Note: the PDK is modified. The flow below ran on ASAP7 with modified .lib files, in which the cells' delays, pin capacitances and power were randomly rescaled. The results are therefore not those of the original ASAP7. The other PDK files (.lef, .gds, wire RC) are unchanged.

--- src/rtl/jk_reg_bank_pkg.sv ---
// Shared definitions for the JK register bank: mode encodings and the
// characteristic equation of a single JK flip-flop.
package jk_reg_bank_pkg;

    typedef enum logic [1:0] {
        MODE_JK  = 2'b00,
        MODE_D   = 2'b01,
        MODE_T   = 2'b10,
        MODE_CNT = 2'b11
    } mode_e;

    localparam int WIDTH_MIN = 1;
    localparam int WIDTH_MAX = 32;

    // Q+ = J & ~Q | ~K & Q : hold, reset, set or toggle with no invalid state.
    function automatic logic jk_next(input logic j, input logic k, input logic q);
        return (j & ~q) | (~k & q);
    endfunction

endpackage

--- src/rtl/jk_ff_cell.sv ---
// One edge-triggered JK flip-flop bit with synchronous active-low reset
// and a clock enable that holds the stored value.
module jk_ff_cell
    import jk_reg_bank_pkg::*;
(
    input  logic Clk,
    input  logic Rst_n,
    input  logic En,
    input  logic J,
    input  logic K,
    output logic Q
);

    logic q_d;
    logic q_q;

    // Next-state selection: JK characteristic equation when enabled, else hold.
    always_comb begin
        q_d = q_q;
        if (En) begin
            q_d = jk_next(J, K, q_q);
        end else begin
            q_d = q_q;
        end
    end

    // State flop with synchronous reset.
    always_ff @(posedge Clk) begin
        if (!Rst_n) begin
            q_q <= 1'b0;
        end else begin
            q_q <= q_d;
        end
    end

    assign Q = q_q;

endmodule

--- src/rtl/jk_reg_bank.sv ---
// Bank of WIDTH JK flip-flops; the mode input maps D, T and counter behaviour
// onto per-cell J/K drives. Chg flags any bit change on the previous edge.
module jk_reg_bank
    import jk_reg_bank_pkg::*;
#(
    parameter int WIDTH = 8
) (
    input  logic             Clk,
    input  logic             Rst_n,
    input  logic             En,
    input  logic [1:0]       Mode,
    input  logic [WIDTH-1:0] J,
    input  logic [WIDTH-1:0] K,
    output logic [WIDTH-1:0] Q,
    output logic [WIDTH-1:0] Qn,
    output logic             Chg,
    output logic             Tc
);

    logic [WIDTH-1:0] q_s;
    logic [WIDTH-1:0] carry_s;
    logic [WIDTH-1:0] cell_j_s;
    logic [WIDTH-1:0] cell_k_s;
    logic [WIDTH-1:0] q_next_s;
    logic             chg_d;
    logic             chg_q;

    // Ripple carry for counting: bit i toggles only when all lower bits are 1.
    for (genvar i = 0; i < WIDTH; i++) begin : g_carry
        if (i == 0) begin : g_lsb
            assign carry_s[i] = 1'b1;
        end else begin : g_upper
            assign carry_s[i] = &q_s[i-1:0];
        end
    end

    // Mode to per-cell J/K mapping.
    always_comb begin
        cell_j_s = '0;
        cell_k_s = '0;
        case (Mode)
            MODE_JK: begin
                cell_j_s = J;
                cell_k_s = K;
            end
            MODE_D: begin
                cell_j_s = J;
                cell_k_s = ~J;
            end
            MODE_T: begin
                cell_j_s = J;
                cell_k_s = J;
            end
            MODE_CNT: begin
                cell_j_s = carry_s;
                cell_k_s = carry_s;
            end
            default: begin
                cell_j_s = '0;
                cell_k_s = '0;
            end
        endcase
    end

    for (genvar i = 0; i < WIDTH; i++) begin : g_cell
        jk_ff_cell u_cell (
            .Clk   (Clk),
            .Rst_n (Rst_n),
            .En    (En),
            .J     (cell_j_s[i]),
            .K     (cell_k_s[i]),
            .Q     (q_s[i])
        );
    end

    // Mirror of the cells' next state, used only to detect a change.
    always_comb begin
        q_next_s = q_s;
        for (int i = 0; i < WIDTH; i++) begin
            if (En) begin
                q_next_s[i] = jk_next(cell_j_s[i], cell_k_s[i], q_s[i]);
            end else begin
                q_next_s[i] = q_s[i];
            end
        end
        chg_d = (q_next_s != q_s);
    end

    // Change flag register, cleared by reset.
    always_ff @(posedge Clk) begin
        if (!Rst_n) begin
            chg_q <= 1'b0;
        end else begin
            chg_q <= chg_d;
        end
    end

    assign Q   = q_s;
    assign Qn  = ~q_s;
    assign Chg = chg_q;
    assign Tc  = En & (Mode == MODE_CNT) & (&q_s);

endmodule

--- config.mk ---
export PLATFORM = asap7
export DESIGN_NAME = jk_reg_bank
export DESIGN_NICKNAME = d
export VERILOG_FILES = /design/src/rtl/jk_reg_bank_pkg.sv /design/src/rtl/jk_ff_cell.sv /design/src/rtl/jk_reg_bank.sv
export SDC_FILE = /design/constraint.sdc
export NUM_CORES = 1
export LEC_CHECK = 0
export ABC_AREA = 1
export ABC_CLOCK_PERIOD_IN_PS = 330
export BC_NLDM_LIB_FILES = /design/modified/asap7sc7p5t_AO_RVT_FF_nldm_211120.lib /design/modified/asap7sc7p5t_INVBUF_RVT_FF_nldm_220122.lib /design/modified/asap7sc7p5t_OA_RVT_FF_nldm_211120.lib /design/modified/asap7sc7p5t_SIMPLE_RVT_FF_nldm_211120.lib /design/modified/asap7sc7p5t_SEQ_RVT_FF_nldm_220123.lib
export BUFFER_PORTS_ARGS = -buffer_cell BUFx2_ASAP7_75t_R
export CAP_MARGIN = 20
export CORE_UTILIZATION = 48
export CORNER = BC
export DETAILED_ROUTE_END_ITERATION = 16
export HOLD_SLACK_MARGIN = 10.0
export PLACE_DENSITY = 0.78
export SYNTH_ARGS = -nofsm -noshare
export SYNTH_HDL_FRONTEND = slang
export SYNTH_SLANG_ARGS = --single-unit
--- constraint.sdc ---
# times in ps, capacitances in fF
create_clock -name Clk -period 330 [get_ports Clk]
set_clock_uncertainty 15 [all_clocks]
set_input_delay 66 -clock Clk [delete_from_list [all_inputs] [get_ports Clk]]
set_output_delay 66 -clock Clk [all_outputs]
set_load 0.5 [all_outputs]
--- asap7_excerpts/config.mk ---
# Excerpt of asap7/config.mk
# The design's config.mk overrides what is set with ?=.
export DONT_USE_CELLS          = *x1p*_ASAP7* *xp*_ASAP7*
export DONT_USE_CELLS          += SDF* ICG*
export PLACE_DENSITY ?= 0.60
export MIN_ROUTING_LAYER       ?= M2
export MIN_CLK_ROUTING_LAYER   ?= M4
export MAX_ROUTING_LAYER       ?= M7
--- asap7_excerpts/tech.lef ---
# Excerpt of asap7/lef/asap7_tech_1x_201209.lef
LAYER M2
  TYPE ROUTING ;
  DIRECTION HORIZONTAL ;
  WIDTH 0.018 ;
  PITCH 0.045 0.036 ;
END M2
LAYER M3
  TYPE ROUTING ;
  DIRECTION VERTICAL ;
  PITCH 0.036 ;
  WIDTH 0.018 ;
END M3
LAYER M4
  TYPE ROUTING ;
  DIRECTION HORIZONTAL ;
  PITCH 0.048 ;
  WIDTH 0.024 ;
END M4
LAYER M5
  TYPE ROUTING ;
  DIRECTION VERTICAL ;
  PITCH 0.048 ;
  WIDTH 0.024 ;
END M5
LAYER M6
  TYPE ROUTING ;
  DIRECTION HORIZONTAL ;
  PITCH 0.064 ;
  WIDTH 0.032 ;
END M6
LAYER M7
  TYPE ROUTING ;
  DIRECTION VERTICAL ;
  PITCH 0.064 ;
  WIDTH 0.032 ;
  TYPE ROUTING ;
  DIRECTION VERTICAL ;
END M7
# Excerpt of asap7/lef/asap7sc7p5t_28_R_1x_220121a.lef
SITE asap7sc7p5t
  CLASS CORE ;
  SIZE 0.054 BY 0.270 ;
END asap7sc7p5t
--- asap7_excerpts/setRC.tcl ---
# Excerpt of asap7/setRC.tcl
# Resistance in kohm and capacitance in fF, per um of wire. Final timing uses extracted values instead.
set_layer_rc -layer M2 -resistance 4.62311E-02 -capacitance 1.84542E-01
set_layer_rc -layer M3 -resistance 3.63251E-02 -capacitance 1.53955E-01
set_layer_rc -layer M4 -resistance 2.03083E-02 -capacitance 1.89434E-01
set_layer_rc -layer M5 -resistance 1.93005E-02 -capacitance 1.71593E-01
set_layer_rc -layer M6 -resistance 1.18619E-02 -capacitance 1.76146E-01
set_layer_rc -layer M7 -resistance 1.25311E-02 -capacitance 1.47030E-01
set_wire_rc -signal -resistance 3.23151E-02 -capacitance 1.73323E-01
set_wire_rc -clock -resistance 5.13971E-02 -capacitance 1.44549E-01
--- asap7_excerpts/modified/cells.lib ---
/* modified .lib (not the original values) */
/* Excerpt of the modified library that the flow read. Cells: for some kinds of gate, the type with
   the most instances after synthesis of the first run. It also covers part of the worst setup path
   after synthesis of the first run. Delay tables are given for some arcs of that path, cut to the
   rows and columns near its slews and loads. Further tables are examples, with their first few
   index points only. Units and nominal conditions, the same in each file, are given once.
   Everything else is left out. */
/* /design/modified/asap7sc7p5t_AO_RVT_FF_nldm_211120.lib (modified) */
library (asap7sc7p5t_AO_RVT_FF_nldm_211120) {
  delay_model : table_lookup;
  capacitive_load_unit (1,ff);
  leakage_power_unit : "1pW";
  time_unit : "1ps";
  voltage_unit : "1V";
  nom_voltage : 0.77;
  lu_table_template (delay_template_7x7_x1) {
    variable_1 : input_net_transition;
    variable_2 : total_output_net_capacitance;
  }
  cell (AO21x1_ASAP7_75t_R) {
    area : 0.08748;
    leakage_power () {
      value : 105.799;
    }
    pin (Y) {
      direction : output;
      function : "(A1 * A2) + (B)";
      timing () {
        related_pin : "A1";
        timing_sense : positive_unate;
        timing_type : combinational;
        cell_rise (delay_template_7x7_x1) {
          index_1 ("5, 10, 20");
          index_2 ("0.72, 1.44, 2.88");
          values ( \
            "16.1202, 19.094, 24.4206", \
            "17.268, 20.2467, 25.5662", \
            "19.1684, 22.2016, 27.5777" \
          );
        }
      }
    }
    pin (A1) {
      direction : input;
      capacitance : 0.551807;
    }
    pin (A2) {
      direction : input;
      capacitance : 0.564414;
    }
    pin (B) {
      direction : input;
      capacitance : 0.564672;
    }
  }
}
/* /design/modified/asap7sc7p5t_INVBUF_RVT_FF_nldm_220122.lib (modified) */
library (asap7sc7p5t_INVBUF_RVT_FF_nldm_211120) {
  lu_table_template (delay_template_7x7_x1) {
    variable_1 : input_net_transition;
    variable_2 : total_output_net_capacitance;
  }
  cell (BUFx2_ASAP7_75t_R) {
    area : 0.0729;
    leakage_power () {
      value : 83.4995;
    }
    pin (Y) {
      direction : output;
      function : "A";
    }
    pin (A) {
      direction : input;
      capacitance : 0.530879;
    }
  }
  cell (BUFx6f_ASAP7_75t_R) {
    area : 0.1458;
    pin (Y) {
      direction : output;
      function : "A";
      timing () {
        related_pin : "A";
        timing_sense : positive_unate;
        timing_type : combinational;
        cell_rise (delay_template_7x7_x1) {
          index_1 ("5, 10");
          index_2 ("5.76, 11.52");
          values ( \
            "16.7418, 20.5605", \
            "18.7789, 22.5645" \
          );
        }
      }
    }
    pin (A) {
      direction : input;
      capacitance : 1.22651;
    }
  }
  cell (INVx1_ASAP7_75t_R) {
    area : 0.04374;
    leakage_power () {
      value : 43.3795;
    }
    pin (Y) {
      direction : output;
      function : "!A";
    }
    pin (A) {
      direction : input;
      capacitance : 0.587996;
    }
  }
  cell (INVx8_ASAP7_75t_R) {
    area : 0.1458;
    pin (Y) {
      direction : output;
      function : "!A";
      timing () {
        related_pin : "A";
        timing_sense : negative_unate;
        timing_type : combinational;
        cell_rise (delay_template_7x7_x1) {
          index_1 ("40, 80, 160");
          index_2 ("5.76, 11.52");
          values ( \
            "18.9705, 25.5467", \
            "25.3396, 34.3517", \
            "34.6811, 46.4108" \
          );
        }
      }
    }
    pin (A) {
      direction : input;
      capacitance : 4.4044;
    }
  }
}
/* /design/modified/asap7sc7p5t_OA_RVT_FF_nldm_211120.lib (modified) */
library (asap7sc7p5t_OA_RVT_FF_nldm_211120) {
  lu_table_template (delay_template_7x7_x1) {
    variable_1 : input_net_transition;
    variable_2 : total_output_net_capacitance;
  }
  power_lut_template (power_template_7x7_x1) {
    variable_1 : input_transition_time;
    variable_2 : total_output_net_capacitance;
  }
  cell (OAI21x1_ASAP7_75t_R) {
    area : 0.11664;
    leakage_power () {
      value : 162.087;
    }
    pin (Y) {
      direction : output;
      function : "(!A1 * !A2) + (!B)";
      timing () {
        related_pin : "A1";
        timing_sense : negative_unate;
        timing_type : combinational;
        cell_rise (delay_template_7x7_x1) {
          index_1 ("5, 10");
          index_2 ("0.72, 1.44, 2.88");
          values ( \
            "7.6241, 9.54004, 13.247", \
            "9.12952, 11.0154, 14.7337" \
          );
        }
      }
      internal_power () {
        related_pin : "B";
        when : "(!A1 * A2)";
        rise_power (power_template_7x7_x1) {
          index_1 ("5, 10, 20");
          index_2 ("0.72, 1.44");
          values ( \
            "0.484197, 0.49356", \
            "0.472981, 0.47863", \
            "0.473115, 0.477402" \
          );
        }
      }
    }
    pin (A1) {
      direction : input;
      capacitance : 1.46227;
    }
    pin (A2) {
      direction : input;
      capacitance : 1.27313;
    }
    pin (B) {
      direction : input;
      capacitance : 1.62709;
    }
  }
}
/* /design/modified/asap7sc7p5t_SIMPLE_RVT_FF_nldm_211120.lib (modified) */
library (asap7sc7p5t_SIMPLE_RVT_FF_nldm_250407) {
  lu_table_template (delay_template_7x7) {
    variable_1 : input_net_transition;
    variable_2 : total_output_net_capacitance;
  }
  power_lut_template (power_template_7x7) {
    variable_1 : input_transition_time;
    variable_2 : total_output_net_capacitance;
  }
  cell (AND2x2_ASAP7_75t_R) {
    area : 0.08748;
    cell_leakage_power : 93.2173;
    leakage_power () {
      value : 93.2173;
    }
    pin (Y) {
      direction : output;
      function : "(A * B)";
    }
    pin (A) {
      direction : input;
      capacitance : 0.52594;
    }
    pin (B) {
      direction : input;
      capacitance : 0.53662;
    }
  }
  cell (AND3x2_ASAP7_75t_R) {
    area : 0.10206;
    pin (Y) {
      direction : output;
      function : "(A * B * C)";
      timing () {
        related_pin : "A";
        timing_sense : positive_unate;
        timing_type : combinational;
        cell_rise (delay_template_7x7) {
          index_1 ("20, 40");
          index_2 ("1.44, 2.88");
          values ( \
            "46.7746, 52.481", \
            "55.4511, 61.2616" \
          );
        }
      }
    }
    pin (A) {
      direction : input;
      capacitance : 0.608337;
    }
    pin (B) {
      direction : input;
      capacitance : 0.569472;
    }
    pin (C) {
      direction : input;
      capacitance : 0.600332;
    }
  }
  cell (NAND2x1_ASAP7_75t_R) {
    area : 0.08748;
    cell_leakage_power : 67.9112;
    leakage_power () {
      value : 67.9112;
    }
    pin (Y) {
      direction : output;
      function : "(!A) + (!B)";
      internal_power () {
        related_pin : "B";
        rise_power (power_template_7x7) {
          index_1 ("5, 10, 20");
          index_2 ("0.72, 1.44");
          values ( \
            "0.32892, 0.359616", \
            "0.299994, 0.326626", \
            "0.289768, 0.3057" \
          );
        }
      }
    }
    pin (A) {
      direction : input;
      capacitance : 0.949502;
    }
    pin (B) {
      direction : input;
      capacitance : 0.950884;
    }
  }
  cell (NAND2x2_ASAP7_75t_R) {
    area : 0.1458;
    pin (Y) {
      direction : output;
      function : "(!A) + (!B)";
      timing () {
        related_pin : "B";
        timing_sense : negative_unate;
        timing_type : combinational;
        cell_fall (delay_template_7x7) {
          index_1 ("5, 10, 20");
          index_2 ("5.76, 11.52, 23.04");
          values ( \
            "12.2477, 19.6488, 34.3644", \
            "14.1419, 21.561, 36.2996", \
            "17.62, 25.4247, 40.1988" \
          );
        }
      }
    }
    pin (A) {
      direction : input;
      capacitance : 1.8472;
    }
    pin (B) {
      direction : input;
      capacitance : 1.95515;
    }
  }
  cell (NAND3x2_ASAP7_75t_R) {
    area : 0.2916;
    pin (Y) {
      direction : output;
      function : "(!A) + (!B) + (!C)";
      timing () {
        related_pin : "A";
        timing_sense : negative_unate;
        timing_type : combinational;
        cell_fall (delay_template_7x7) {
          index_1 ("10, 20, 40, 80");
          index_2 ("2.88, 5.76, 11.52");
          values ( \
            "10.7491, 14.4828, 21.7883", \
            "13.0872, 17.78, 25.4591", \
            "15.8314, 22.0247, 31.8045", \
            "18.5253, 26.7325, 39.7638" \
          );
        }
      }
    }
    pin (A) {
      direction : input;
      capacitance : 2.54417;
    }
    pin (B) {
      direction : input;
      capacitance : 2.48243;
    }
    pin (C) {
      direction : input;
      capacitance : 2.30322;
    }
  }
  cell (NOR2x1_ASAP7_75t_R) {
    area : 0.08748;
    cell_leakage_power : 72.0205;
    leakage_power () {
      value : 72.0205;
    }
    pin (Y) {
      direction : output;
      function : "(!A * !B)";
      timing () {
        related_pin : "B";
        timing_sense : negative_unate;
        timing_type : combinational;
        cell_rise (delay_template_7x7) {
          index_1 ("10, 20, 40");
          index_2 ("0.72, 1.44, 2.88");
          values ( \
            "12.9373, 16.597, 23.3124", \
            "16.049, 20.9484, 28.8084", \
            "20.2178, 26.5862, 36.8493" \
          );
        }
      }
    }
    pin (A) {
      direction : input;
      capacitance : 0.969602;
    }
    pin (B) {
      direction : input;
      capacitance : 0.982729;
    }
  }
  cell (OR2x2_ASAP7_75t_R) {
    area : 0.08748;
    cell_leakage_power : 166.606;
    leakage_power () {
      value : 166.606;
    }
    pin (Y) {
      direction : output;
      function : "(A) + (B)";
      timing () {
        related_pin : "B";
        timing_sense : positive_unate;
        timing_type : combinational;
        cell_fall (delay_template_7x7) {
          index_1 ("10, 20, 40");
          index_2 ("1.44, 2.88");
          values ( \
            "28.8766, 32.8727", \
            "33.8142, 37.788", \
            "41.33, 45.4486" \
          );
        }
      }
    }
    pin (A) {
      direction : input;
      capacitance : 0.528189;
    }
    pin (B) {
      direction : input;
      capacitance : 0.526279;
    }
  }
}
/* /design/modified/asap7sc7p5t_SEQ_RVT_FF_nldm_220123.lib (modified) */
library (asap7sc7p5t_SEQ_RVT_FF_nldm_220123) {
  lu_table_template (delay_template_7x7) {
    variable_1 : input_net_transition;
    variable_2 : total_output_net_capacitance;
  }
  power_lut_template (passive_power_template_7x1) {
    variable_1 : input_transition_time;
  }
  cell (DFFHQNx1_ASAP7_75t_R) {
    area : 0.2916;
    leakage_power () {
      value : 259.201;
    }
    pin (QN) {
      direction : output;
      function : "IQN";
      timing () {
        related_pin : "CLK";
        timing_sense : non_unate;
        timing_type : rising_edge;
        cell_rise (delay_template_7x7) {
          index_1 ("5, 10");
          index_2 ("0.72, 1.44, 2.88");
          values ( \
            "55.358, 60.8214, 69.754", \
            "57.9376, 63.3357, 72.2784" \
          );
        }
      }
    }
    pin (CLK) {
      direction : input;
      capacitance : 0.574211;
      internal_power () {
        when : "(!D * !QN)";
        fall_power (passive_power_template_7x1) {
          index_1 ("5, 10");
          values ( \
            "1.06571, 1.05711" \
          );
        }
      }
    }
    pin (D) {
      direction : input;
      capacitance : 0.683485;
    }
    ff (IQN,IQNN) {
      clocked_on : "CLK";
      next_state : "!D";
    }
  }
}
The following results are with the modified .lib, not the original.
# ---- The excerpt's cells in the synthesized netlist of the first run
# cell_type count area_um2
set synth_cells_by_type {}
lappend synth_cells_by_type {NAND2x1 26 2.274}
lappend synth_cells_by_type {NOR2x1 15 1.312}
lappend synth_cells_by_type {INVx1 15 0.656}
lappend synth_cells_by_type {OAI21x1 14 1.633}
lappend synth_cells_by_type {AO21x1 10 0.875}
lappend synth_cells_by_type {DFFHQNx1 9 2.624}
lappend synth_cells_by_type {BUFx2 9 0.656}
lappend synth_cells_by_type {NAND2x2 4 0.583}
lappend synth_cells_by_type {AND2x2 2 0.175}
lappend synth_cells_by_type {NAND3x2 1 0.292}
lappend synth_cells_by_type {BUFx6f 1 0.146}
lappend synth_cells_by_type {INVx8 1 0.146}
lappend synth_cells_by_type {AND3x2 1 0.102}
lappend synth_cells_by_type {OR2x2 1 0.087}
lappend synth_cells_by_type {{other types (15)} 50 6.124}
lappend synth_cells_by_type {{all cells} 159 17.686}

# ---- Cell delays on the worst setup path before layout of the first run
# Ideal clock, no wire load.
dict set report synth_launch {
  path_kind {input -> output}
  port_arrival_ps 66.0
}
# cell_type pins edge_in_out in_slew_ps load_fF arc_delay_ps out_arrival_ps
set synth_arcs {}
lappend synth_arcs {BUFx6f {A -> Y} {rise -> rise} 0.0 9.73 17.4 83.4}
lappend synth_arcs {NAND2x2 {B -> Y} {rise -> fall} 17.0 12.67 25.7 109.1}
lappend synth_arcs {INVx8 {A -> Y} {fall -> rise} 41.1 8.78 22.6 131.7}
lappend synth_arcs {NAND3x2 {A -> Y} {rise -> fall} 27.5 6.22 20.1 151.8}
lappend synth_arcs {OR2x2 {B -> Y} {fall -> fall} 31.6 1.53 38.4 190.2}
lappend synth_arcs {NOR2x1 {B -> Y} {fall -> rise} 14.5 0.61 13.7 203.9}
lappend synth_arcs {AND3x2 {A -> Y} {rise -> rise} 24.2 0.50 44.9 248.7}
dict set report synth_capture {
  arrival_time_ps 248.7
  t_required_ps 249.0
  setup_slack_ps 0.3
}

The following results are with the modified .lib, not the original.
==> PnR_summary.wiki, run 1 <==
{| class="wikitable"
! Metric !! Value
|-
| M3 track utilization from global routing || 15.3%
|-
| Maximum number of pins on one net before global-route repair || 9
|-
| Startpoint Class || flip-flop
|-
| Critical Setup Path Class || flip-flop to primary output
|-
| Mapped Area || 17.7 um^2
|-
| Total wirelength of the detailed-routed design || 367 um
|-
| Number of synthesis warnings || 1
|-
| Status || finished, violations left
|-
| Total Die Area || 65.1 um^2
|-
| Yosys cell types || 29
|-
| Fmax || 2860 MHz
|-
| Starting Density || 49.7%
|-
| Fraction of the core area covered by cells at the end of the flow || 61.8%
|-
| Int Power || 0.120 mW
|-
| Worst voltage drop across the vdd grid || 0.00259 V
|-
| Maximum capacitance violations || 0
|-
| Number of synthesized register bits || 9
|-
| Syn_nets || 180
|-
| Reported leakage power || 15.8 nW
|-
| Power share of the sequential group || 38.3%
|-
| Power dissipated by switching net loads || 0.0584 mW
|-
| Area overhead of the layout relative to synthesis || 24.4%
|-
| Average cell area after synthesis || 0.111 um^2
|-
| CP delay by family, top || simple AND/OR/NAND/NOR gates
|-
| Sequential cell area fraction in the yosys report || 14.8%
|-
| DRC viols || 0
|-
| M3 wire length || 175 um
|-
| Detailed-routing wirelength on M2 || 130 um
|-
| Antenna diode instance count || 0
|-
| Vias after detailed routing || 1,444
|-
| Fin crit share || 106%
|-
| Worst path slowest cell || DFFHQNx1_ASAP7_75t_R
|-
| Combinational power share || 43.6%
|-
| Min Tclk post-route || 350 ps
|-
| Num Clock Sinks || 9
|-
| Gr ovfl total || 0
|-
| DR vias/cell || 5.85
|-
| Routed wire per std cell || 1.49 um
|-
| Cell count after synthesis || 159
|-
| Worst path required time || 249 ps
|-
| DR pass1 iterations || 2
|-
| Routed Antenna Nets || 0
|-
| Largest area contributor in the netlist || DFFHQNx1_ASAP7_75t_R
|-
| Violated checks || setup timing
|-
| Number of max-slew violations in the final report || 0
|-
| Critical path fanouts, max || 2
|-
| Y dimension of the die || 8.07 um
|-
| Ordered list of cells on the worst path || NOR2x2, NAND3x2, OR2x2, NOR2x1, AND3x2, BUFx3
|-
| Via count of the first global-routing pass || 1,482
|-
| DRC marker count from the first detailed-route iteration || 12
|-
| Total number of placement rows || 22
|-
| Synth top area share || 14.8%
|-
| Clock tree root driver cell || BUFx2_ASAP7_75t_R
|-
| Minimum setup slack in the final design || -19.7 ps
|-
| Hold violation count in the final report || 0
|-
| Final-report setup violation count || 1
|-
| Wire length of the first global-routing pass || 613 um
|-
| Clock-pin transition on the worst setup and hold timing paths || 21 ps
|-
| CP Buf/Inv Count || 1
|-
| Relative slew margins || 78.6%
|-
| Total area of sequential cells || 2.62 um^2
|-
| Worst slew pin tran || 68.6 ps
|-
| Layer carrying the most global-route usage || M3
|-
| Clock network power share || 18.1%
|-
| HPWL Detailed || 330 um
|-
| Fin nets || 225
|-
| Tightest Hold Check Type || input pin to flip-flop
|-
| Delay contributed by the slowest stage of the critical path || 75 ps
|-
| Total power draw || 0.178 mW
|-
| Switching share of power || 32.8%
|-
| Top-level port count || 39
|-
| RSZ-0062 raised after global routing || true
|-
| Source-to-sink clock delay at the later pin of the worst-skew pair || 40 ps
|-
| Multi-input gate area || 12.3 um^2
|-
| Worst Setup End Kind || primary output
|-
| M4 Wirelength || 42 um
|-
| Core Region || 35.6 um^2
|-
| M4 track demand over resource || 3.34%
|-
| Fillers || 205
|-
| Signal arrival time at the worst endpoint || 269 ps
|-
| Total routing resource utilization after global routing || 7.39%
|-
| Clock buffer count from CTS || 3
|-
| Area contributors post-synth || DFFHQNx1_ASAP7_75t_R, NAND2x1_ASAP7_75t_R, OAI21x1_ASAP7_75t_R, NOR2x1_ASAP7_75t_R, AOI21x1_ASAP7_75t_R
|-
| Fraction of final layout cells sized beyond drive strength 1 || 43.3%
|-
| Buffers added on ports || 38
|-
| Horizontal extent of the die || 8.07 um
|-
| Final estimated routing congestion in global placement || 0.485
|-
| H-tree level count || 1
|-
| Clock tree buffer depth || 2
|-
| M2 Resource Use GR || 14.2%
|-
| TritonCTS clock tree || built
|-
| Power density relative to cell area || 8100 mW/mm^2
|}
-- stage by stage --
stage | cells | worst slack [ps] | area [um^2] | hold slack [ps] | setup TNS (ps)
3_5_place_dp | 242 | 12.0 | 21.6 | 69.3 | 0
2_1_floorplan | 159 | 0.278 | 17.7 | 45.7 | 0
5_1_grt | 247 | -29.9 | 22.0 | 23.1 | -29.9
6_report | 247 | -19.7 | 22.0 | 23.9 | -19.7
4_1_cts | 247 | -22.9 | 22.0 | 23.8 | -22.9
3_3_place_gp | 242 | 13.0 | 21.6 | 67.3 | 0
-- worst register-to-register path, stage by stage (launching register included) --
cell                  delay [ps]
DFFHQNx1_ASAP7_75t_R          75
NOR2x2_ASAP7_75t_R            31
BUFx3_ASAP7_75t_R             28
NAND2x1_ASAP7_75t_R           19
INVx1_ASAP7_75t_R             19
NAND3x1_ASAP7_75t_R           17
AOI21x1_ASAP7_75t_R           13
NOR2x1_ASAP7_75t_R            22
AOI21x1_ASAP7_75t_R           13
NAND3x1_ASAP7_75t_R           20
OA21x2_ASAP7_75t_R            19
-- final cells by class --
class | count | share of cell area, %
timing repair buffer | 53 | 18.6
sequential | 9 | 11.9
tap | 44 | 5.83
multi-input combinational | 112 | 56.0
clock inverter | 1 | 0.199
inverter | 25 | 6.43
clock buffer | 3 | 0.994
-- final timing paths --
check                                      from                            end  slack, ps  depth (start not counted)
setup / recovery  g_cell[1].u_cell.Q$_SDFF_PN0_                             Tc        -20                          6
hold / removal                            Rst_n                 Chg$_SDFF_PN0_         24                          2
setup reg to reg  g_cell[0].u_cell.Q$_SDFF_PN0_                 Chg$_SDFF_PN0_         31                         10
hold reg to reg   g_cell[7].u_cell.Q$_SDFF_PN0_  g_cell[7].u_cell.Q$_SDFF_PN0_         69                          2
-- layer usage --
metal / vias to the layer above / share of wire (%)
M2: 737 / 35
M5: 0 / 5.2
M7: - / 0
M3: 88 / 48
M6: 0 / 0
M4: 20 / 11
M1: 599 / -
-- flip-flops by register name, indices dropped and copies added (netlist names) --
signal / flops
g_cell.u_cell.Q: 8
Chg: 1
-- cells in the mapped netlist (all sizes together) --
library cell   n
OR2            1
DFFHQN         9
NOR2          17
AOI211         5
OAI21         14
OA21          10
AND2           2
AOI21          9
INV           25
OAI22          1
NAND3          7
OA211          1
AO21          10
AND3           3
BUF           13
AO221          1
NAND2         30
AOI221         1
-- placed cells by master (no fill, tap or decap), types with 2 or more instances in the layout --
cell                  count
NOR2x1_ASAP7_75t_R       15
INVx5_ASAP7_75t_R         2
AOI21x1_ASAP7_75t_R       9
OA21x2_ASAP7_75t_R       10
AND2x2_ASAP7_75t_R        2
DFFHQNx1_ASAP7_75t_R      9
OAI21x1_ASAP7_75t_R      14
NAND2x2_ASAP7_75t_R       4
INVx1_ASAP7_75t_R        16
AO21x1_ASAP7_75t_R       10
BUFx3_ASAP7_75t_R        16
BUFx2_ASAP7_75t_R        40
AOI211x1_ASAP7_75t_R      5
NAND3x1_ASAP7_75t_R       6
INVx2_ASAP7_75t_R         7
AND3x1_ASAP7_75t_R        2
NOR2x2_ASAP7_75t_R        2
NAND2x1_ASAP7_75t_R      26
-- cells by family after synthesis --
| logic type | after synthesis | synth area share [%] |
|---|---|---|
| AND/OR/NAND/NOR | 60 | 35.4 |
| AO/OA/AOI/OAI | 52 | 34.3 |
| buffers and inverters | 38 | 15.5 |
| flip-flops | 9 | 14.8 |
-- power groups by stage --
stage	registers (mW)	logic [mW]	clock network (mW)
after floorplan	0.0714	0.0584	0
after detailed placement	0.0706	0.0779	0
final	0.0683	0.0777	0.0323
after global routing	0.0685	0.0810	0.0343
after global placement	0.0705	0.0773	0
after CTS	0.0684	0.0782	0.0324
-- what timing repair did --
item | 4_1_cts | 5_1_grt
pin swaps | 4 | 0
setup buffers | 1 | 0
hold buffers | 0 | 0
endpoints found under the setup margin | 1 | 1
resized for setup | 1 | 0
Power figures use the tool's default switching activity.
==> inputs of run 2 (changes only) <==
--- a/config.mk
+++ b/config.mk
@@ -14,7 +14,7 @@
 export CORNER = BC
 export DETAILED_ROUTE_END_ITERATION = 16
 export HOLD_SLACK_MARGIN = 10.0
-export PLACE_DENSITY = 0.78
+export PLACE_DENSITY = 0.82
 export SYNTH_ARGS = -nofsm -noshare
 export SYNTH_HDL_FRONTEND = slang
 export SYNTH_SLANG_ARGS = --single-unit
The following results are with the modified .lib, not the original.
==> run 2 against run 1 <==
Compared with the run above: the flow still finishes with violations (setup timing); core utilization increased by 0.49 points; fmax rose by 0.67%; cell count rose by 0.81%; die area is the same; power shrank 0.33%; count of clock-buffer cells in the layout unchanged; highest routed layer unchanged.
==> PnR_summary.wiki, run 2 (synthesis results as in run 1) <==
{| class="wikitable"
! Metric !! Value
|-
| Tightest Hold Check Type || input pin to flip-flop
|-
| Worst voltage drop across the vdd grid || 0.00193 V
|-
| Vias after detailed routing || 1,439
|-
| Worst Setup End Kind || primary output
|-
| Core Region || 35.6 um^2
|-
| Horizontal extent of the die || 8.07 um
|-
| Via count of the first global-routing pass || 1,431
|-
| Most common library cell in the layout ignoring fill and taps || BUFx2_ASAP7_75t_R
|-
| Total routing resource utilization after global routing || 7.20%
|-
| TritonCTS clock tree || built
|-
| Clock buffer count from CTS || 3
|-
| Area overhead of the layout relative to synthesis || 25.4%
|-
| Clock tree root driver cell || BUFx2_ASAP7_75t_R
|-
| Levels on crit path || 6
|-
| DRC marker count from the first detailed-route iteration || 2
|-
| Total Die Area || 65.1 um^2
|-
| Placed cells || 243
|-
| Total number of placement rows || 22
|-
| Critical Setup Path Class || flip-flop to primary output
|-
| DRC viols || 0
|-
| Number of max-slew violations in the final report || 0
|-
| Buffers added on ports || 38
|-
| Y dimension of the die || 8.07 um
|-
| Starting Density || 49.7%
|-
| Source-to-sink clock delay at the later pin of the worst-skew pair || 38 ps
|-
| HPWL Detailed || 312 um
|-
| Hold path depth || 2
|-
| Clock-pin transition on the worst setup and hold timing paths || 19 ps
|-
| Final-report setup violation count || 1
|-
| Wire length of the first global-routing pass || 591 um
|-
| Clock tree buffer depth || 2
|-
| Fraction of final layout cells sized beyond drive strength 1 || 43.9%
|-
| Flip-flop count of the largest register, all copies and words added || 8
|-
| Routed Antenna Nets || 0
|-
| Total wirelength of the detailed-routed design || 353 um
|-
| Violated checks || setup timing
|-
| Uppermost signal routing layer after detailed routing || M5
|-
| Fin crit share || 105%
|-
| Fin nets || 227
|-
| Top-level port count || 39
|-
| CP Buf/Inv Count || 1
|-
| H-tree level count || 1
|-
| Gr ovfl total || 0
|-
| Detailed-routing wirelength on M2 || 130 um
|-
| Signal arrival time at the worst endpoint || 266 ps
|-
| RSZ-0062 raised after global routing || true
|-
| Status || finished, violations left
|-
| Startpoint Class || flip-flop
|-
| Critical path fanouts, max || 2
|-
| Worst slew pin tran || 66.9 ps
|-
| DR vias/cell || 5.78
|-
| Hold violation count in the final report || 0
|-
| CP delay by family, top || simple AND/OR/NAND/NOR gates
|-
| Worst path slowest cell || DFFHQNx1_ASAP7_75t_R
|-
| Ordered list of cells on the worst path || NOR2x1, NAND3x2, OR2x2, NOR2x1, AND3x2, BUFx3
|-
| Antenna diode instance count || 0
|-
| Fmax || 2880 MHz
|-
| Routed wire per std cell || 1.42 um
|-
| Maximum number of pins on one net before global-route repair || 9
|-
| Commonest non-fill, non-tap cells in the layout || BUFx2_ASAP7_75t_R, NAND2x1_ASAP7_75t_R, BUFx3_ASAP7_75t_R
|-
| Min Tclk post-route || 347 ps
|-
| Reported leakage power || 15.9 nW
|-
| Final estimated routing congestion in global placement || 0.506
|-
| Worst path most repeated cell || NOR2x1_ASAP7_75t_R
|-
| M4 Wirelength || 45 um
|-
| Fraction of the core area covered by cells at the end of the flow || 62.3%
|-
| Relative slew margins || 79.1%
|-
| Total Neg Setup Slack || -17.4 ps
|-
| Final standard cell count with taps included and fillers excluded || 249
|-
| Worst path required time || 249 ps
|-
| Maximum capacitance violations || 0
|-
| Minimum setup slack in the final design || -17.4 ps
|-
| M3 wire length || 159 um
|-
| Num Clock Sinks || 9
|-
| Delay contributed by the slowest stage of the critical path || 69 ps
|-
| Depth of the most critical reg-to-reg path || 11
|-
| Power density relative to cell area || 8010 mW/mm^2
|-
| DR pass1 iterations || 2
|}
[run 2: final cells by class]
class | instances | area (um^2)
multi-input combinational | 112 | 12.3
tap | 44 | 1.28
clock inverter | 1 | 0.0437
inverter | 25 | 1.41
fill | 209 | 13.4
sequential | 9 | 2.62
timing repair buffer | 55 | 4.27
clock buffer | 3 | 0.219
[run 2: timing repair]
item / in CTS / in global routing
hold buffers: 0 / 0
setup endpoints to repair: 1 / 1
setup buffers: 1 / 1
pin swaps: 3 / 3
gates resized for setup: 1 / 0
[run 2: report_power, final]
part	leakage [nW]	switching [mW]	internal (mW)
sequential	2.49	0.00282	0.0655
clock	0.147	0.0164	0.0147
combinational	13.3	0.0380	0.0402
[run 2: path summary, 6_finish.rpt]
| kind | from | endpoint | slack [ps] |
|---|---|---|---|
| max | g_cell[3].u_cell.Q$_SDFF_PN0_ | Tc | -17 |
| min | Rst_n | Chg$_SDFF_PN0_ | 25 |
| max reg2reg | g_cell[1].u_cell.Q$_SDFF_PN0_ | Chg$_SDFF_PN0_ | 14 |
| min reg2reg | g_cell[7].u_cell.Q$_SDFF_PN0_ | g_cell[7].u_cell.Q$_SDFF_PN0_ | 68 |
[run 2: routing by layer]
layer,vias to the layer above,global-route usage (%)
M1,602,-
M5,0,2.97
M4,19,3.08
M7,-,0
M2,738,15.5
M6,0,0
M3,80,13.7
[run 2: per-stage QoR]
stage / worst slack, ps / power, mW / hold WS, ps / instance area, um^2
3_5_place_dp: 12.5 / 0.149 / 68.1 / 21.7
6_report: -17.4 / 0.178 / 25.1 / 22.2
4_1_cts: -17.7 / 0.178 / 24.8 / 22.1
5_1_grt: -24.6 / 0.183 / 24.2 / 22.2
2_1_floorplan: 0.278 / 0.130 / 45.7 / 17.7
3_3_place_gp: 15.7 / 0.148 / 67.5 / 21.7
==> inputs of run 3 (changes only) <==
--- a/config.mk
+++ b/config.mk
@@ -5,16 +5,15 @@
 export SDC_FILE = /design/constraint.sdc
 export NUM_CORES = 1
 export LEC_CHECK = 0
-export ABC_AREA = 1
 export ABC_CLOCK_PERIOD_IN_PS = 330
 export BC_NLDM_LIB_FILES = /design/modified/asap7sc7p5t_AO_RVT_FF_nldm_211120.lib /design/modified/asap7sc7p5t_INVBUF_RVT_FF_nldm_220122.lib /design/modified/asap7sc7p5t_OA_RVT_FF_nldm_211120.lib /design/modified/asap7sc7p5t_SIMPLE_RVT_FF_nldm_211120.lib /design/modified/asap7sc7p5t_SEQ_RVT_FF_nldm_220123.lib
 export BUFFER_PORTS_ARGS = -buffer_cell BUFx2_ASAP7_75t_R
 export CAP_MARGIN = 20
-export CORE_UTILIZATION = 48
+export CORE_UTILIZATION = 46
 export CORNER = BC
 export DETAILED_ROUTE_END_ITERATION = 16
 export HOLD_SLACK_MARGIN = 10.0
-export PLACE_DENSITY = 0.82
+export PLACE_DENSITY = 0.81
 export SYNTH_ARGS = -nofsm -noshare
 export SYNTH_HDL_FRONTEND = slang
 export SYNTH_SLANG_ARGS = --single-unit
The following results are with the modified .lib, not the original.
==> run 3 against run 2 <==
Compared with the run above: the run still ends with setup timing unresolved; cell count decreased by 14%; sequential share of layout area is 2.5 points higher; clock power barely moved; critical path depth down 1; flip-flop and latch count stayed put; critical endpoint unchanged; highest routed layer unchanged.
==> PnR_summary.wiki, run 3 <==
{| class="wikitable"
! Metric !! Value
|-
| Status || finished, violations left
|-
| Violated checks || setup timing
|-
| DR pass1 iterations || 4
|-
| Levels on crit path || 5
|-
| Number of max-slew violations in the final report || 0
|-
| Synth top area share || 18.4%
|-
| Largest area contributor in the netlist || DFFHQNx1_ASAP7_75t_R
|-
| Total area of sequential cells || 2.62 um^2
|-
| Total wirelength of the detailed-routed design || 352 um
|-
| Commonest non-fill, non-tap cells in the layout || BUFx2_ASAP7_75t_R, INVx1_ASAP7_75t_R, AO21x1_ASAP7_75t_R
|-
| Area contributors post-synth || DFFHQNx1_ASAP7_75t_R, AO21x1_ASAP7_75t_R, OA211x2_ASAP7_75t_R, NAND2x1_ASAP7_75t_R, BUFx2_ASAP7_75t_R
|-
| Fillers || 189
|-
| Int Power || 0.118 mW
|-
| Final-report setup violation count || 1
|-
| Cell with the most instances after synthesis || INVx1_ASAP7_75t_R
|-
| Number of synthesis warnings || 1
|-
| Core Region || 29.7 um^2
|-
| CP Buf/Inv Count || 2
|-
| Via count of the first global-routing pass || 1,355
|-
| Total number of placement rows || 20
|-
| RSZ-0062 raised after global routing || true
|-
| Most common library cell in the layout ignoring fill and taps || BUFx2_ASAP7_75t_R
|-
| Clock tree buffer depth || 2
|-
| Minimum setup slack in the final design || -25.4 ps
|-
| H-tree level count || 1
|-
| Yosys cell types || 25
|-
| Gr ovfl total || 0
|-
| Depth of the most critical reg-to-reg path || 7
|-
| Synth Flop Type || DFFHQNx1_ASAP7_75t_R
|-
| Vias after detailed routing || 1,413
|-
| Fmax || 2810 MHz
|-
| Reg-to-reg startpoint || g_cell[1].u_cell.Q$_SDFF_PN0_
|-
| Hold path depth || 2
|-
| Beginning of the worst hold path || Rst_n
|-
| Antenna diode instance count || 0
|-
| Cell count after synthesis || 137
|-
| Clock network power share || 19.0%
|-
| Worst Setup End Kind || primary output
|-
| Worst path required time || 249 ps
|-
| Top-level port count || 39
|-
| CP delay by family, top || simple AND/OR/NAND/NOR gates
|-
| Maximum number of pins on one net before global-route repair || 14
|-
| Total routing resource utilization after global routing || 7.63%
|-
| Routed wire per std cell || 1.64 um
|-
| Routed Antenna Nets || 0
|-
| Horizontal extent of the die || 7.57 um
|-
| Clock-pin transition on the worst setup and hold timing paths || 20 ps
|-
| Flip-flop count of the largest register, all copies and words added || 8
|-
| Fraction of the core area covered by cells at the end of the flow || 61.4%
|-
| Hold violation count in the final report || 0
|-
| Starting Density || 48.0%
|-
| Clock buffer count from CTS || 3
|-
| Total Die Area || 57.4 um^2
|-
| Min Tclk post-route || 355 ps
|-
| DRC viols || 0
|-
| Fin nets || 197
|-
| Power density relative to cell area || 8920 mW/mm^2
|-
| M3 wire length || 179 um
|-
| Final estimated routing congestion in global placement || 0.489
|-
| Delay contributed by the slowest stage of the critical path || 66 ps
|-
| Proportion of synthesized flip-flops having asynchronous set or reset || 0%
|-
| Terminating pin of the worst hold path || g_cell[1].u_cell.Q$_SDFF_PN0_
|-
| Clock tree root driver cell || BUFx2_ASAP7_75t_R
|-
| Final standard cell count with taps included and fillers excluded || 215
|-
| Combinational power share || 39.0%
|-
| Worst slew pin tran || 78.6 ps
|-
| Critical Setup Path Class || flip-flop to primary output
|-
| Detailed-routing wirelength on M2 || 120 um
|-
| Reported leakage power || 14.5 nW
|-
| Mapped Area || 14.3 um^2
|-
| Reg2reg setup slack || 18 ps
|-
| Total power draw || 0.163 mW
|-
| FF-to-FF End || Chg$_SDFF_PN0_
|-
| DRC marker count from the first detailed-route iteration || 57
|-
| Post-synth top cells || INVx1_ASAP7_75t_R, AO21x1_ASAP7_75t_R, BUFx2_ASAP7_75t_R
|-
| Tightest Hold Check Type || input pin to flip-flop
|-
| Wire length of the first global-routing pass || 575 um
|-
| Ordered list of cells on the worst path || OR3x1, OR5x1, OR4x1, INVx1, BUFx3
|-
| Signal arrival time at the worst endpoint || 274 ps
|-
| Average cell area after synthesis || 0.104 um^2
|-
| Worst voltage drop across the vdd grid || 0.00550 V
|-
| Syn_nets || 158
|-
| Total Neg Setup Slack || -25.4 ps
|-
| Y dimension of the die || 7.57 um
|-
| Worst path slowest cell || DFFHQNx1_ASAP7_75t_R
|-
| DR vias/cell || 6.57
|-
| TritonCTS clock tree || built
|-
| Relative slew margins || 75.4%
|-
| Critical path fanouts, max || 2
|-
| HPWL Detailed || 284 um
|-
| Source-to-sink clock delay at the later pin of the worst-skew pair || 39 ps
|-
| Quantity of hold-fixing buffers added after cts || 0
|-
| Sequential cell area fraction in the yosys report || 18.4%
|-
| Area overhead of the layout relative to synthesis || 27.9%
|-
| M4 Wirelength || 36 um
|-
| Power dissipated by switching net loads || 0.0447 mW
|-
| Switching share of power || 27.4%
|-
| Maximum capacitance violations || 0
|-
| Multi-input gate area || 9.59 um^2
|-
| Fraction of final layout cells sized beyond drive strength 1 || 44.6%
|-
| Power share of the sequential group || 41.9%
|-
| Startpoint Class || flip-flop
|-
| Fin crit share || 108%
|-
| Placed cells || 210
|-
| Num Clock Sinks || 9
|-
| Buffers added on ports || 38
|-
| Number of synthesized register bits || 9
|}
-- run 3: cell types whose count changed in the layout (fill, tap and decap cells not counted), moves of 5 or more --
cell and delta:
NAND2x1_ASAP7_75t_R -14, AOI21x1_ASAP7_75t_R -7, AND3x1_ASAP7_75t_R +5, BUFx3_ASAP7_75t_R -5, OR4x1_ASAP7_75t_R +5, NOR2x1_ASAP7_75t_R -7
AO21x1_ASAP7_75t_R +7, OA211x2_ASAP7_75t_R +9, AOI211x1_ASAP7_75t_R -5, INVx2_ASAP7_75t_R -7, OAI21x1_ASAP7_75t_R -10
-- run 3: area by class of cell --
type                       count  area share, %
multi-input combinational     94           52.5
timing repair buffer          50           21.0
sequential                     9           14.4
tap                           40           6.38
inverter                      18           4.31
clock buffer                   3           1.20
clock inverter                 1          0.239
-- run 3: worst max-delay path by stage --
stage / startpoint / endpoint / slack, ps
floorplan: g_cell[0].u_cell.Q$_SDFF_PN0_ / Chg$_SDFF_PN0_ / 6
global placement: Mode[0] / Chg$_SDFF_PN0_ / 6
detailed placement: Mode[0] / Chg$_SDFF_PN0_ / 5
CTS: g_cell[1].u_cell.Q$_SDFF_PN0_ / Tc / -33
global route: g_cell[1].u_cell.Q$_SDFF_PN0_ / Tc / -34
finish: g_cell[1].u_cell.Q$_SDFF_PN0_ / Tc / -25
-- run 3: repair_timing --
| action | in CTS | in global routing |
|---|---|---|
| setup buffers | 1 | 0 |
| resized for setup | 1 | 0 |
| setup endpoints to repair | 1 | 1 |
| gates cloned | 0 | 0 |
| pin swaps | 3 | 2 |
-- run 3: metrics by stage --
step	setup slack, ps	cell area, um^2	hold WS [ps]
2_1_floorplan	6.40	14.3	71.6
3_3_place_gp	6.35	17.9	77.2
3_5_place_dp	4.51	17.9	77.2
4_1_cts	-32.9	18.3	30.7
5_1_grt	-34.1	18.3	30.2
6_report	-25.4	18.3	30.8
-- run 3: cell families after synthesis --
kind of cell,Yosys count,share of synthesized area [%]
and+or+nand+nor,48,31.6
AOI/OAI and AO/OA,46,35.5
buffers and inverters,34,14.5
DFF,9,18.4
-- run 3: layer usage --
metal / up-vias / track usage [%] / part of all wire, %
M5: 0 / 3.57 / 4.5
M2: 739 / 15.0 / 34
M1: 554 / - / -
M4: 20 / 2.42 / 10
M6: 0 / 0 / 0
M7: - / 0 / 0
M3: 100 / 16.1 / 51
-- run 3: power by group through the flow --
stage | clock, mW | combinational [mW] | sequential (mW)
after global placement | 0 | 0.0630 | 0.0704
after global routing | 0.0325 | 0.0661 | 0.0685
final | 0.0310 | 0.0636 | 0.0683
after detailed placement | 0 | 0.0636 | 0.0704
after CTS | 0.0309 | 0.0637 | 0.0683
after floorplan | 0 | 0.0473 | 0.0702
